**config.mk**
```make
export PLATFORM = ihp-sg13g2
export DESIGN_NAME = uart_cmd_parser
export DESIGN_NICKNAME = d
export VERILOG_FILES = /design/src/rtl/uart_cmd_parser.sv
export SDC_FILE = /design/constraint.sdc
export NUM_CORES = 1
export LEC_CHECK = 0
export ABC_AREA = 1
export BUFFER_PORTS_ARGS = -buffer_cell sg13g2_buf_2
export CORE_MARGIN = 25
export CORE_UTILIZATION = 52
export CTS_CLUSTER_DIAMETER = 80
export DETAILED_ROUTE_END_ITERATION = 16
export PLACE_DENSITY = 0.77
export SLEW_MARGIN = 40
export SYNTH_ARGS = -nofsm -noshare
export SYNTH_HDL_FRONTEND = slang
export SYNTH_SLANG_ARGS = --single-unit
```
**constraint.sdc**
```tcl
create_clock -name clk -period 1.5 [get_ports clk]
set_input_delay 0.225 -clock clk [delete_from_list [all_inputs] [get_ports clk]]
set_output_delay 0.225 -clock clk [all_outputs]
set_load 0.01 [all_outputs]
```
**src/rtl/uart_cmd_parser.sv**
```systemverilog
`default_nettype none
// ============================================================================
// Module   : uart_cmd_parser
// Brief    : Framed host-command parser placed after the UART receiver.
//            Frame = SYNC, CMD, LEN, LEN payload bytes, CHK (XOR of CMD, LEN
//            and payload). Valid frames are strobed out with opcode/payload.
//            Opcodes 0x01/0x02 set/clear the pause_req level.
// Revision : 1.0 - initial release
// ============================================================================
module uart_cmd_parser #(
    parameter int                   DATA_BIT       = 8,
    parameter int                   MAX_PAYLOAD    = 4,
    parameter int                   TIMEOUT_CYCLES = 100000,
    parameter logic [DATA_BIT-1:0]  SYNC_BYTE      = 8'h55
) (
    input  logic                        clk,
    input  logic                        n_reset,
    input  logic [DATA_BIT-1:0]         rx_data,
    input  logic                        rx_data_valid,
    output logic                        cmd_valid,
    output logic [DATA_BIT-1:0]         cmd_code,
    output logic [3:0]                  cmd_len,
    output logic [8*MAX_PAYLOAD-1:0]    cmd_payload,
    output logic                        pause_req,
    output logic                        frame_error,
    output logic [1:0]                  err_code
);

    localparam int                  PAY_W    = 8 * MAX_PAYLOAD;
    localparam int                  CNT_W    = $clog2(TIMEOUT_CYCLES);
    localparam logic [CNT_W-1:0]    TMO_LAST = CNT_W'(TIMEOUT_CYCLES - 1);
    localparam logic [DATA_BIT-1:0] MAX_LEN  = DATA_BIT'(MAX_PAYLOAD);

    localparam logic [2:0] IDLE  = 3'd0;
    localparam logic [2:0] S_CMD = 3'd1;
    localparam logic [2:0] S_LEN = 3'd2;
    localparam logic [2:0] S_PAY = 3'd3;
    localparam logic [2:0] S_CHK = 3'd4;

    localparam logic [1:0] ERR_LEN = 2'd1;
    localparam logic [1:0] ERR_CHK = 2'd2;
    localparam logic [1:0] ERR_TMO = 2'd3;

    // Frame-in-progress state
    logic [2:0]             state_q, state_d;
    logic [3:0]             idx_q, idx_d;
    logic [DATA_BIT-1:0]    xor_q, xor_d;
    logic [CNT_W-1:0]       cnt_q, cnt_d;
    logic [DATA_BIT-1:0]    code_q, code_d;
    logic [3:0]             len_q, len_d;
    logic [PAY_W-1:0]       pay_q, pay_d;

    // Registered outputs
    logic                   cmd_valid_q, cmd_valid_d;
    logic [DATA_BIT-1:0]    cmd_code_q, cmd_code_d;
    logic [3:0]             cmd_len_q, cmd_len_d;
    logic [PAY_W-1:0]       cmd_payload_q, cmd_payload_d;
    logic                   pause_q, pause_d;
    logic                   frame_error_q, frame_error_d;
    logic [1:0]             err_code_q, err_code_d;

    // Next-state logic: timeout has priority over any byte on the same cycle
    always_comb begin
        state_d       = state_q;
        idx_d         = idx_q;
        xor_d         = xor_q;
        cnt_d         = cnt_q;
        code_d        = code_q;
        len_d         = len_q;
        pay_d         = pay_q;
        cmd_valid_d   = 1'b0;
        cmd_code_d    = cmd_code_q;
        cmd_len_d     = cmd_len_q;
        cmd_payload_d = cmd_payload_q;
        pause_d       = pause_q;
        frame_error_d = 1'b0;
        err_code_d    = err_code_q;

        if ((state_q != IDLE) && (cnt_q == TMO_LAST)) begin
            state_d       = IDLE;
            cnt_d         = '0;
            idx_d         = '0;
            frame_error_d = 1'b1;
            err_code_d    = ERR_TMO;
        end else begin
            // Counter only runs mid-frame and restarts on every accepted byte
            if ((state_q == IDLE) || rx_data_valid) begin
                cnt_d = '0;
            end else begin
                cnt_d = cnt_q + 1'b1;
            end

            if (rx_data_valid) begin
                case (state_q)
                    IDLE: begin
                        if (rx_data == SYNC_BYTE) begin
                            state_d = S_CMD;
                        end
                    end
                    S_CMD: begin
                        code_d  = rx_data;
                        xor_d   = rx_data;
                        state_d = S_LEN;
                    end
                    S_LEN: begin
                        if (rx_data > MAX_LEN) begin
                            frame_error_d = 1'b1;
                            err_code_d    = ERR_LEN;
                            state_d       = IDLE;
                        end else begin
                            len_d   = rx_data[3:0];
                            xor_d   = xor_q ^ rx_data;
                            idx_d   = '0;
                            // Clearing here leaves bytes beyond LEN at zero
                            pay_d   = '0;
                            state_d = (rx_data == '0) ? S_CHK : S_PAY;
                        end
                    end
                    S_PAY: begin
                        for (int i = 0; i < MAX_PAYLOAD; i++) begin
                            if (idx_q == i[3:0]) begin
                                pay_d[i*8 +: 8] = rx_data;
                            end
                        end
                        xor_d = xor_q ^ rx_data;
                        idx_d = idx_q + 4'd1;
                        if ((idx_q + 4'd1) == len_q) begin
                            state_d = S_CHK;
                        end
                    end
                    S_CHK: begin
                        if (rx_data == xor_q) begin
                            cmd_valid_d   = 1'b1;
                            cmd_code_d    = code_q;
                            cmd_len_d     = len_q;
                            cmd_payload_d = pay_q;
                            if (code_q == 8'h01) begin
                                pause_d = 1'b1;
                            end else if (code_q == 8'h02) begin
                                pause_d = 1'b0;
                            end
                        end else begin
                            frame_error_d = 1'b1;
                            err_code_d    = ERR_CHK;
                        end
                        idx_d   = '0;
                        state_d = IDLE;
                    end
                    default: begin
                        state_d = IDLE;
                    end
                endcase
            end
        end
    end

    // State and output registers; reset aborts any frame without a strobe
    always_ff @(posedge clk or negedge n_reset) begin
        if (!n_reset) begin
            state_q       <= IDLE;
            idx_q         <= '0;
            xor_q         <= '0;
            cnt_q         <= '0;
            code_q        <= '0;
            len_q         <= '0;
            pay_q         <= '0;
            cmd_valid_q   <= 1'b0;
            cmd_code_q    <= '0;
            cmd_len_q     <= '0;
            cmd_payload_q <= '0;
            pause_q       <= 1'b0;
            frame_error_q <= 1'b0;
            err_code_q    <= '0;
        end else begin
            state_q       <= state_d;
            idx_q         <= idx_d;
            xor_q         <= xor_d;
            cnt_q         <= cnt_d;
            code_q        <= code_d;
            len_q         <= len_d;
            pay_q         <= pay_d;
            cmd_valid_q   <= cmd_valid_d;
            cmd_code_q    <= cmd_code_d;
            cmd_len_q     <= cmd_len_d;
            cmd_payload_q <= cmd_payload_d;
            pause_q       <= pause_d;
            frame_error_q <= frame_error_d;
            err_code_q    <= err_code_d;
        end
    end

    assign cmd_valid   = cmd_valid_q;
    assign cmd_code    = cmd_code_q;
    assign cmd_len     = cmd_len_q;
    assign cmd_payload = cmd_payload_q;
    assign pause_req   = pause_q;
    assign frame_error = frame_error_q;
    assign err_code    = err_code_q;

endmodule
`default_nettype wire
```
==> metrics.yaml, run 1 <==
gr-total-overflow: 0
slew_headroom_pct: 88.38
synth_seq_area_share_pct: 61.63
via_per_inst: 6.067
multiInputGateArea_um2: 3453
synth_top_area_share_pct: 61.63
crit_arrival_ps: 1830
die_area_um2: 35430
ys_seq_elements: 125
drv_fanout: 1
clkTransAtPathRegs_ps: 40
taps: 0
ys.warnings.count: 1
crit_fanout: 8
status: "complete, but fails checks"
drive_gt1_share_pct: 20.25
post-place-ws_ps: 0.9972
vias: 4283
fin_nets: 716
insertion_delay_ps: 430
cts_buffers: 49
layout_commonest_cell: "dfrbpq_1"
core_um2: 18750
drt_iter0_markers: 313
power_density_nw_per_um2: 780.6
design_area_um2: 11880
die_w_um: 188.2
place.detailed.hpwl_um: 13270
fp-row-count: 36
yosys.area.top_type: "dfrbpq_1"
grt_pass1_wl_um: 28690
synth_nets: 546
area_growth_pct: 19.58
instances_no_fill: 706
rsz0062_at_grt: "yes"
cts_tree: "done"
fmax_mhz: 657.1
tightestPinTransition_ps: 291.4
cts_num_sinks: 125
io_pins: 60
cap_violations: 0
portBuffers: 59
routedWlPerCell_um: 26.04
synth_cell_types: 24
ff2ff_setup_slack_ps: -20
antenna_found_initial: 0
synth.area.top_cells: "dfrbpq_1, mux2_1, nand2_1, o21ai_1, nor2_1"
grt_max_degree: 17
start_util_pct: 53.00
seq_area_um2: 6127
fin_util_pct: 63.38
syn-mean-instance-area_um2: 18.57
violations: "max-fanout violations, negative setup slack"
gp_congestion: 0.4797
end_kind: "register"
first_pass_iters: 4
syn-cell-area_um2: 9936
clock_skew_ps: 7.386
place_inst: 644
hold_violations: 0
worstPathRequired_ps: 1810
routed_wl_um: 18380
root_buffer: "buf_4"
p_leak_nw: 501.8
cts_htree_levels: 5
ctsLongestPathBuffers: 3
min_period_ps: 1522
drcViolationCount: 0
postCtsHoldBufs: 0
syn_inst: 535
slew_viol_final: 0
grt_pass1_vias: 4326
die_h_um: 188.2
dpl_cell_area_um2: 10900
timing.final.crit_share_pct: 101.4
num_antenna_cells: 0
finalSetupTns_ps: -378.8
fillers: 911
hold_path_class: "in -> reg"
setup_ws_ps: -21.75
mostFrequentLayoutCells: "dfrbpq_1, nand2_1, buf_2"
worstSetupPathType: "reg -> reg"
vdd_drop_max_mv: 11.59
setup_violations: 31
grt.total_usage_pct: 6.936
startpoint_type: "register"
drt.antenna.violating_nets: 0
==> state kept, by name (all words and copies together), names as in the netlist, 2 cells and up <==
register and count:
xor_q 8, state_q 3, cmd_len 4, code_q 8
cmd_payload 32, err_code 2, len_q 4, idx_q 4
cnt_q 17, pay_q 32, cmd_code 8
==> timing repair <==
action                     in CTS  in global routing
pin swaps                       0                  6
resized for setup               0                  9
setup endpoints to repair       9                 87
setup buffers                   4                  6
==> metal layers <==
layer	routed length [um]	GRT usage, %
Metal2	9731	17.13
Metal3	8223	11.24
Metal4	429	0
Metal5	0	0
==> synthesized netlist by cell type <==
| master | count |
|---|---|
| buf_2 | 10 |
| nand2_2 | 5 |
| nor3_2 | 3 |
| nor2b_1 | 4 |
| nor2b_2 | 1 |
| o21ai_1 | 58 |
| nand2b_1 | 8 |
| nor3_1 | 22 |
| xnor2_1 | 5 |
| and2_1 | 3 |
| inv_1 | 42 |
| a22oi_1 | 2 |
| a21o_1 | 1 |
| buf_1 | 8 |
| nand2_1 | 78 |
| mux2_1 | 40 |
| nor4_1 | 7 |
| a21oi_1 | 26 |
| nand4_1 | 7 |
| inv_2 | 1 |
| xor2_1 | 9 |
| dfrbpq_1 | 125 |
| nor2_1 | 57 |
| nand3_1 | 13 |
==> stage by stage <==
stage	hold slack [ps]	power (mW)
finish	38.27	9.274
floorplan	259.0	6.261
CTS	24.23	9.248
global route	18.46	9.646
detailed placement	281.2	6.691
global placement	267.2	6.630
==> area by class of cell <==
class / instances / share of cell area, %
Sequential cell: 125 / 51.57
Clock inverter: 3 / 0.1374
Clock buffer: 49 / 7.208
Timing Repair Buffer: 137 / 10.03
Multi-Input combinational cell: 349 / 29.06
Inverter: 43 / 1.985
==> power by group <==
part           switching, mW  internal [mW]  total (mW)
registers              0.239           5.26        5.50
clock network          0.981           1.59        2.57
logic                  0.749          0.458        1.21
total                   1.97           7.30        9.27
==> kinds of logic (layout without fill, tap and decap cells) <==
group	count (synthesis)	in the layout	share of synthesized area (%)
AO/OA/AOI/OAI	87	87	8.016
flip-flops	125	125	61.63
multiplexers	40	40	7.305
buffers and inverters	61	232	3.871
XOR/XNOR	14	14	2.045
AND/OR/NAND/NOR	208	208	17.13
==> worst max-delay path: stages (launching register included) <==
cell	delay, ps
dfrbpq_2	200
nand2_2	70
nor3_2	160
buf_1	120
nand4_1	110
nand2b_2	160
buf_1	100
nand3_1	40
nor2_1	50
buf_8	100
buf_8	80
buf_8	80
mux2_1	130
==> path summary, 6_finish.rpt <==
kind	start	cells past startpoint	end
setup / recovery	cnt_q[0]$_DFF_PN0_	12	cmd_payload[1]$_DFFE_PN0P_
hold / removal	rx_data[7]	3	code_q[7]$_DFFE_PN0P_
setup reg to reg	cnt_q[0]$_DFF_PN0_	12	cmd_payload[1]$_DFFE_PN0P_
hold reg to reg	cnt_q[0]$_DFF_PN0_	1	cnt_q[0]$_DFF_PN0_
max in group asynchronous	n_reset	3	pay_q[11]$_DFFE_PN0P_
min in group asynchronous	n_reset	2	len_q[0]$_DFFE_PN0P_
Note: power is estimated with default switching activity, not from simulation.
==> inputs of run 2 (changes only) <==
ABC_AREA = unset   (was 1)
CORE_UTILIZATION = 53   (was 52)
GPL_TIMING_DRIVEN = 1   (was unset)
PLACE_DENSITY = 0.84   (was 0.77)
==> metrics.yaml, run 2 <==
status: "complete, but fails checks"
violations: "max-fanout violations"
area_growth_pct: 21.58
die_w_um: 191.0
min_period_ps: 1412
rr_startpoint: "cnt_q[2]$_DFF_PN0_"
startpoint_type: "register"
drt_iter0_markers: 271
dpl_cell_area_um2: 11260
cts_tree: "done"
rsz0062_at_grt: "yes"
die_h_um: 191.0
synth_ff_type: "dfrbpq_1"
crit_buf_inv: 2
portBuffers: 59
routedWlPerCell_um: 30.26
fmax_mhz: 708.1
worst_path_max_delay_cell: "dfrbpq_1"
via_per_inst: 6.415
cts_htree_levels: 5
setup_ws_ps: 87.82
p_leak_nw: 507.5
crit_arrival_ps: 1640
drv_fanout: 1
fin_nets: 641
io_pins: 60
ff2ff_setup_slack_ps: 90
cts_num_sinks: 125
first_pass_iters: 4
taps: 0
ctsLongestPathBuffers: 3
worstPathRequired_ps: 1730
multiInputGateArea_um2: 3888
fin_util_pct: 67.20
grt_pass1_wl_um: 29870
start_util_pct: 55.27
grt.total_usage_pct: 7.162
r2r.worst_path.cells: 8
synth_most_common_cell: "dfrbpq_1"
worstSetupEndpoint: "cnt_q[11]$_DFF_PN0_"
gp_congestion: 0.5255
synth.area.top_cells: "dfrbpq_1, mux2_1, nor2_1, xor2_1, buf_4"
slew_viol_final: 0
synth_nets: 487
crit_fanout: 6
layout_commonest_cell: "dfrbpq_1"
ys_seq_elements: 125
drive_gt1_share_pct: 21.87
crit_chain: "and4_2 > buf_1 > nand4_1 > nor3_2 > buf_1 > nand3_1 > xor2_1 > nor2_1"
mostFrequentLayoutCells: "dfrbpq_1, mux2_1, buf_2"
root_buffer: "buf_8"
power_density_nw_per_um2: 844.4
synth_seq_area_share_pct: 58.09
clkTransAtPathRegs_ps: 20
insertion_delay_ps: 360
crit_top_cell: "buf_1"
timing.final.crit_share_pct: 94.15
crit_family: "simple AND/OR/NAND/NOR gates"
cts_buffers: 49
core_um2: 19070
post-place-ws_ps: 7.838
hold_path_class: "in -> reg"
syn-cell-area_um2: 10540
drt.antenna.violating_nets: 0
end_kind: "register"
hold_violations: 0
cp_num_cells: 8
synth_common_cells: "dfrbpq_1, mux2_1, nor2_1, nand2_1, o21ai_1"
setup_violations: 0
reg2reg_to: "cnt_q[11]$_DFF_PN0_"
design_area_um2: 12820
antenna_found_initial: 0
crit_path_max_incr_delay_ps: 210
fp-row-count: 36
cap_violations: 0
synth_top_area_share_pct: 58.09
place.detailed.hpwl_um: 13630
drcViolationCount: 0
vias: 4048
vdd_drop_max_mv: 10.07
ys.warnings.count: 1
syn_inst: 476
tightestPinTransition_ps: 266.9
gr-total-overflow: 0
worstSetupPathType: "reg -> reg"
num_antenna_cells: 0
clock_skew_ps: 10.33
seq_area_um2: 6124
die_area_um2: 36490
routed_wl_um: 19100
yosys.area.top_type: "dfrbpq_1"
grt_max_degree: 17
grt_pass1_vias: 4331
critical_path.startpoint: "cnt_q[2]$_DFF_PN0_"
fillers: 786
slew_headroom_pct: 89.36
syn-mean-instance-area_um2: 22.15
synth_cell_types: 34
## run 2: cell types whose count changed after synthesis, moves of 5 or more
cell | before | now
nor2_1 | 57 | 38
nor3_1 | 22 | 9
buf_2 | 10 | 3
a21oi_1 | 26 | 9
inv_1 | 42 | 15
o21ai_1 | 58 | 19
and2_1 | 3 | 11
xor2_1 | 9 | 17
mux2_1 | 40 | 102
nand2_1 | 78 | 20
buf_8 | 0 | 8
buf_4 | 0 | 13
nor2b_1 | 4 | 9
## run 2: power breakdown
| part | switching, mW | internal [mW] |
|---|---|---|
| clock network | 1.22 | 3.16 |
| registers | 0.213 | 5.04 |
| logic | 0.613 | 0.575 |
## run 2: how the worst min path moves through the flow
stage                             from                 endpoint  slack, ps  cells after the start
6_report                    rx_data[0]     xor_q[0]$_DFFE_PN0P_        100                      2
5_1_grt                     rx_data[0]     xor_q[0]$_DFFE_PN0P_         80                      2
4_1_cts                     rx_data[0]     xor_q[0]$_DFFE_PN0P_         90                      2
3_5_place_dp   cmd_code[0]$_DFFE_PN0P_  cmd_code[0]$_DFFE_PN0P_        300                      2
3_3_place_gp   cmd_code[0]$_DFFE_PN0P_  cmd_code[0]$_DFFE_PN0P_        290                      2
2_1_floorplan     len_q[3]$_DFFE_PN0P_     len_q[3]$_DFFE_PN0P_        270                      1
## run 2: per-stage QoR
stage          total power, mW  cells  hold WS (ps)  TNS [ps]
6_report                 10.82    631         103.8         0
5_1_grt                  11.18    631         81.83    -39.08
4_1_cts                  10.84    627         88.61         0
3_5_place_dp             6.447    575         297.0         0
3_3_place_gp             6.385    575         285.1         0
2_1_floorplan            6.107    476         272.9         0
## run 2: worst reg2reg max path, stage by stage, from the launching register on
cell and delay (ps):
dfrbpq_1 210, and4_2 200, buf_1 90, nand4_1 170, nor3_2 210, buf_1 120, nand3_1 100, xor2_1 120
nor2_1 60
## run 2: kinds of logic after synthesis
| kind of cell | after synthesis | synth area share (%) |
|---|---|---|
| AOI/OAI and AO/OA | 34 | 3.114 |
| xor gates and xnor gates | 26 | 3.580 |
| buffers and inverters | 45 | 5.026 |
| DFF | 125 | 58.09 |
| muxes | 102 | 17.56 |
| and+or+nand+nor | 144 | 12.63 |
## run 2: what timing repair did
| action | in CTS | in global routing |
|---|---|---|
| hold endpoints to repair | 0 | 0 |
| setup buffers | 0 | 4 |
| resized for setup | 0 | 2 |
| hold buffers | 0 | 0 |
| endpoints found under the setup margin | 0 | 40 |
## run 2: layout make-up
| type | count | share of cell area (%) |
|---|---|---|
| clock buffer | 49 | 11.74 |
| clock inverter | 3 | 0.1274 |
| inverter | 15 | 0.6370 |
| multi-input combinational | 306 | 30.34 |
| sequential | 125 | 47.78 |
| timing repair buffer | 133 | 9.386 |
## run 2: metal layers
metal | wire [um] | up-vias | part of all wire (%) | global-route usage (%)
Metal1 | - | 2058 | - | -
Metal2 | 10540 | 1903 | 55 | 18.60
Metal4 | 596 | 0 | 3.1 | 0.2813
Metal3 | 7959 | 87 | 42 | 10.68
Metal5 | 0 | - | 0 | 0
==> inputs of run 3 (changes only) <==
PLACE_DENSITY = 0.78   (was 0.84)
==> metrics.yaml, run 3 (synthesized netlist as in run 2, its figures left out) <==
status: "complete, but fails checks"
violations: "max-fanout violations"
hold_path_class: "in -> reg"
crit_arrival_ps: 1660
drcViolationCount: 0
layout_commonest_cell: "dfrbpq_1"
clock_skew_ps: 6.697
mostFrequentLayoutCells: "dfrbpq_1, mux2_1, buf_2"
post-place-ws_ps: -13.65
grt.total_usage_pct: 7.103
grt_max_degree: 17
antenna_found_initial: 0
hold_violations: 0
p_sw_mw: 2.042
vdd_drop_max_mv: 11.06
gr-total-overflow: 0
slew_headroom_pct: 87.79
setup_ws_ps: 75.27
cts_htree_levels: 5
design_area_um2: 12880
fmax_mhz: 701.9
worstSetupPathType: "reg -> reg"
slew_viol_final: 0
routed_wl_um: 18990
vias: 4019
drt.antenna.violating_nets: 0
grt_pass1_vias: 4239
insertion_delay_ps: 360
grt_pass1_wl_um: 29420
ctsLongestPathBuffers: 3
p_leak_nw: 497.2
fp-row-count: 36
num_antenna_cells: 0
fin_util_pct: 67.50
tightestPinTransition_ps: 306.1
startpoint_type: "register"
timing.final.crit_share_pct: 94.98
cts_buffers: 49
via_per_inst: 6.359
portBuffers: 59
start_util_pct: 55.27
root_buffer: "buf_8"
worstPathRequired_ps: 1740
power_density_nw_per_um2: 841.0
cts_tree: "done"
internal_power_mw: 8.785
holdWs_ps: 91.78
setup_violations: 0
pwr-share-clk_pct: 40.5
min_period_ps: 1425
cts_num_sinks: 125
power_frac_seq_pct: 48.8
cap_violations: 0
die_h_um: 191.0
end_kind: "register"
fin_nets: 642
drt_iter0_markers: 264
taps: 0
place.detailed.hpwl_um: 13890
first_pass_iters: 4
power_frac_comb_pct: 10.7
crit_fanout: 8
area_growth_pct: 22.13
postCtsHoldBufs: 0
drive_gt1_share_pct: 21.99
die_w_um: 191.0
io_pins: 60
drv_fanout: 1
gp_congestion: 0.5102
routedWlPerCell_um: 30.05
p_sw_share_pct: 18.86
dpl_cell_area_um2: 11290
die_area_um2: 36490
core_um2: 19070
clkTransAtPathRegs_ps: 20
## run 3: cell types whose count changed in the layout (fill, tap and decap cells not counted), sizes merged
| cell | previous run | this run |
|---|---|---|
| buf | 182 | 183 |
## run 3: timing repair
action | 4_1_cts | 5_1_grt
setup buffers | 0 | 3
setup endpoints to repair | 0 | 16
resized for setup | 0 | 6
## run 3: cell type report
type                       count  area [um^2]
sequential                   125         6125
timing repair buffer         134         1245
multi-input combinational    306         3903
inverter                      15        81.65
clock inverter                 3        16.33
fill                         837         6198
clock buffer                  49         1504
## run 3: critical path, cell delays in order (launching register included)
cell	delay (ps)
dfrbpq_1	200
and4_2	200
and2_1	110
buf_1	110
and4_1	180
nor3_2	80
o21ai_1	60
buf_2	180
mux2_1	200
## run 3: metrics by stage
stage / setup TNS (ps) / power [mW] / std cells
after floorplan: 0 / 6.107 / 476
after global placement: 0 / 6.393 / 577
after detailed placement: -35.25 / 6.448 / 577
after CTS: 0 / 10.84 / 629
after global routing: -3.876 / 11.19 / 632
final: 0 / 10.83 / 632
## run 3: final timing paths
path,to,slack (ps),cells after the start,startpoint
min,code_q[4]$_DFFE_PN0P_,90,2,rx_data[4]
min reg2reg,cmd_code[0]$_DFFE_PN0P_,290,2,cmd_code[0]$_DFFE_PN0P_
min in group asynchronous,cnt_q[0]$_DFF_PN0_,250,2,n_reset
max,pay_q[27]$_DFFE_PN0P_,80,8,cnt_q[2]$_DFF_PN0_
max reg2reg,pay_q[27]$_DFFE_PN0P_,80,8,cnt_q[2]$_DFF_PN0_
max in group asynchronous,cmd_payload[26]$_DFFE_PN0P_,850,3,n_reset
## run 3: per-layer routing
layer / part of all wire [%] / GRT usage [%] / vias to the layer above / wire, um
Metal4: 3.0 / 0.09785 / 0 / 567
Metal2: 55 / 18.31 / 1855 / 10380
Metal3: 42 / 10.84 / 100 / 8050
Metal1: - / - / 2064 / -
Metal5: 0 / 0 / - / 0
## run 3: power groups by stage
stage | clock [mW] | combinational [mW] | sequential, mW
floorplan | 0 | 0.883 | 5.22
global placement | 0 | 1.09 | 5.30
detailed placement | 0 | 1.14 | 5.31
CTS | 4.41 | 1.15 | 5.28
global route | 4.58 | 1.28 | 5.32
finish | 4.38 | 1.16 | 5.28
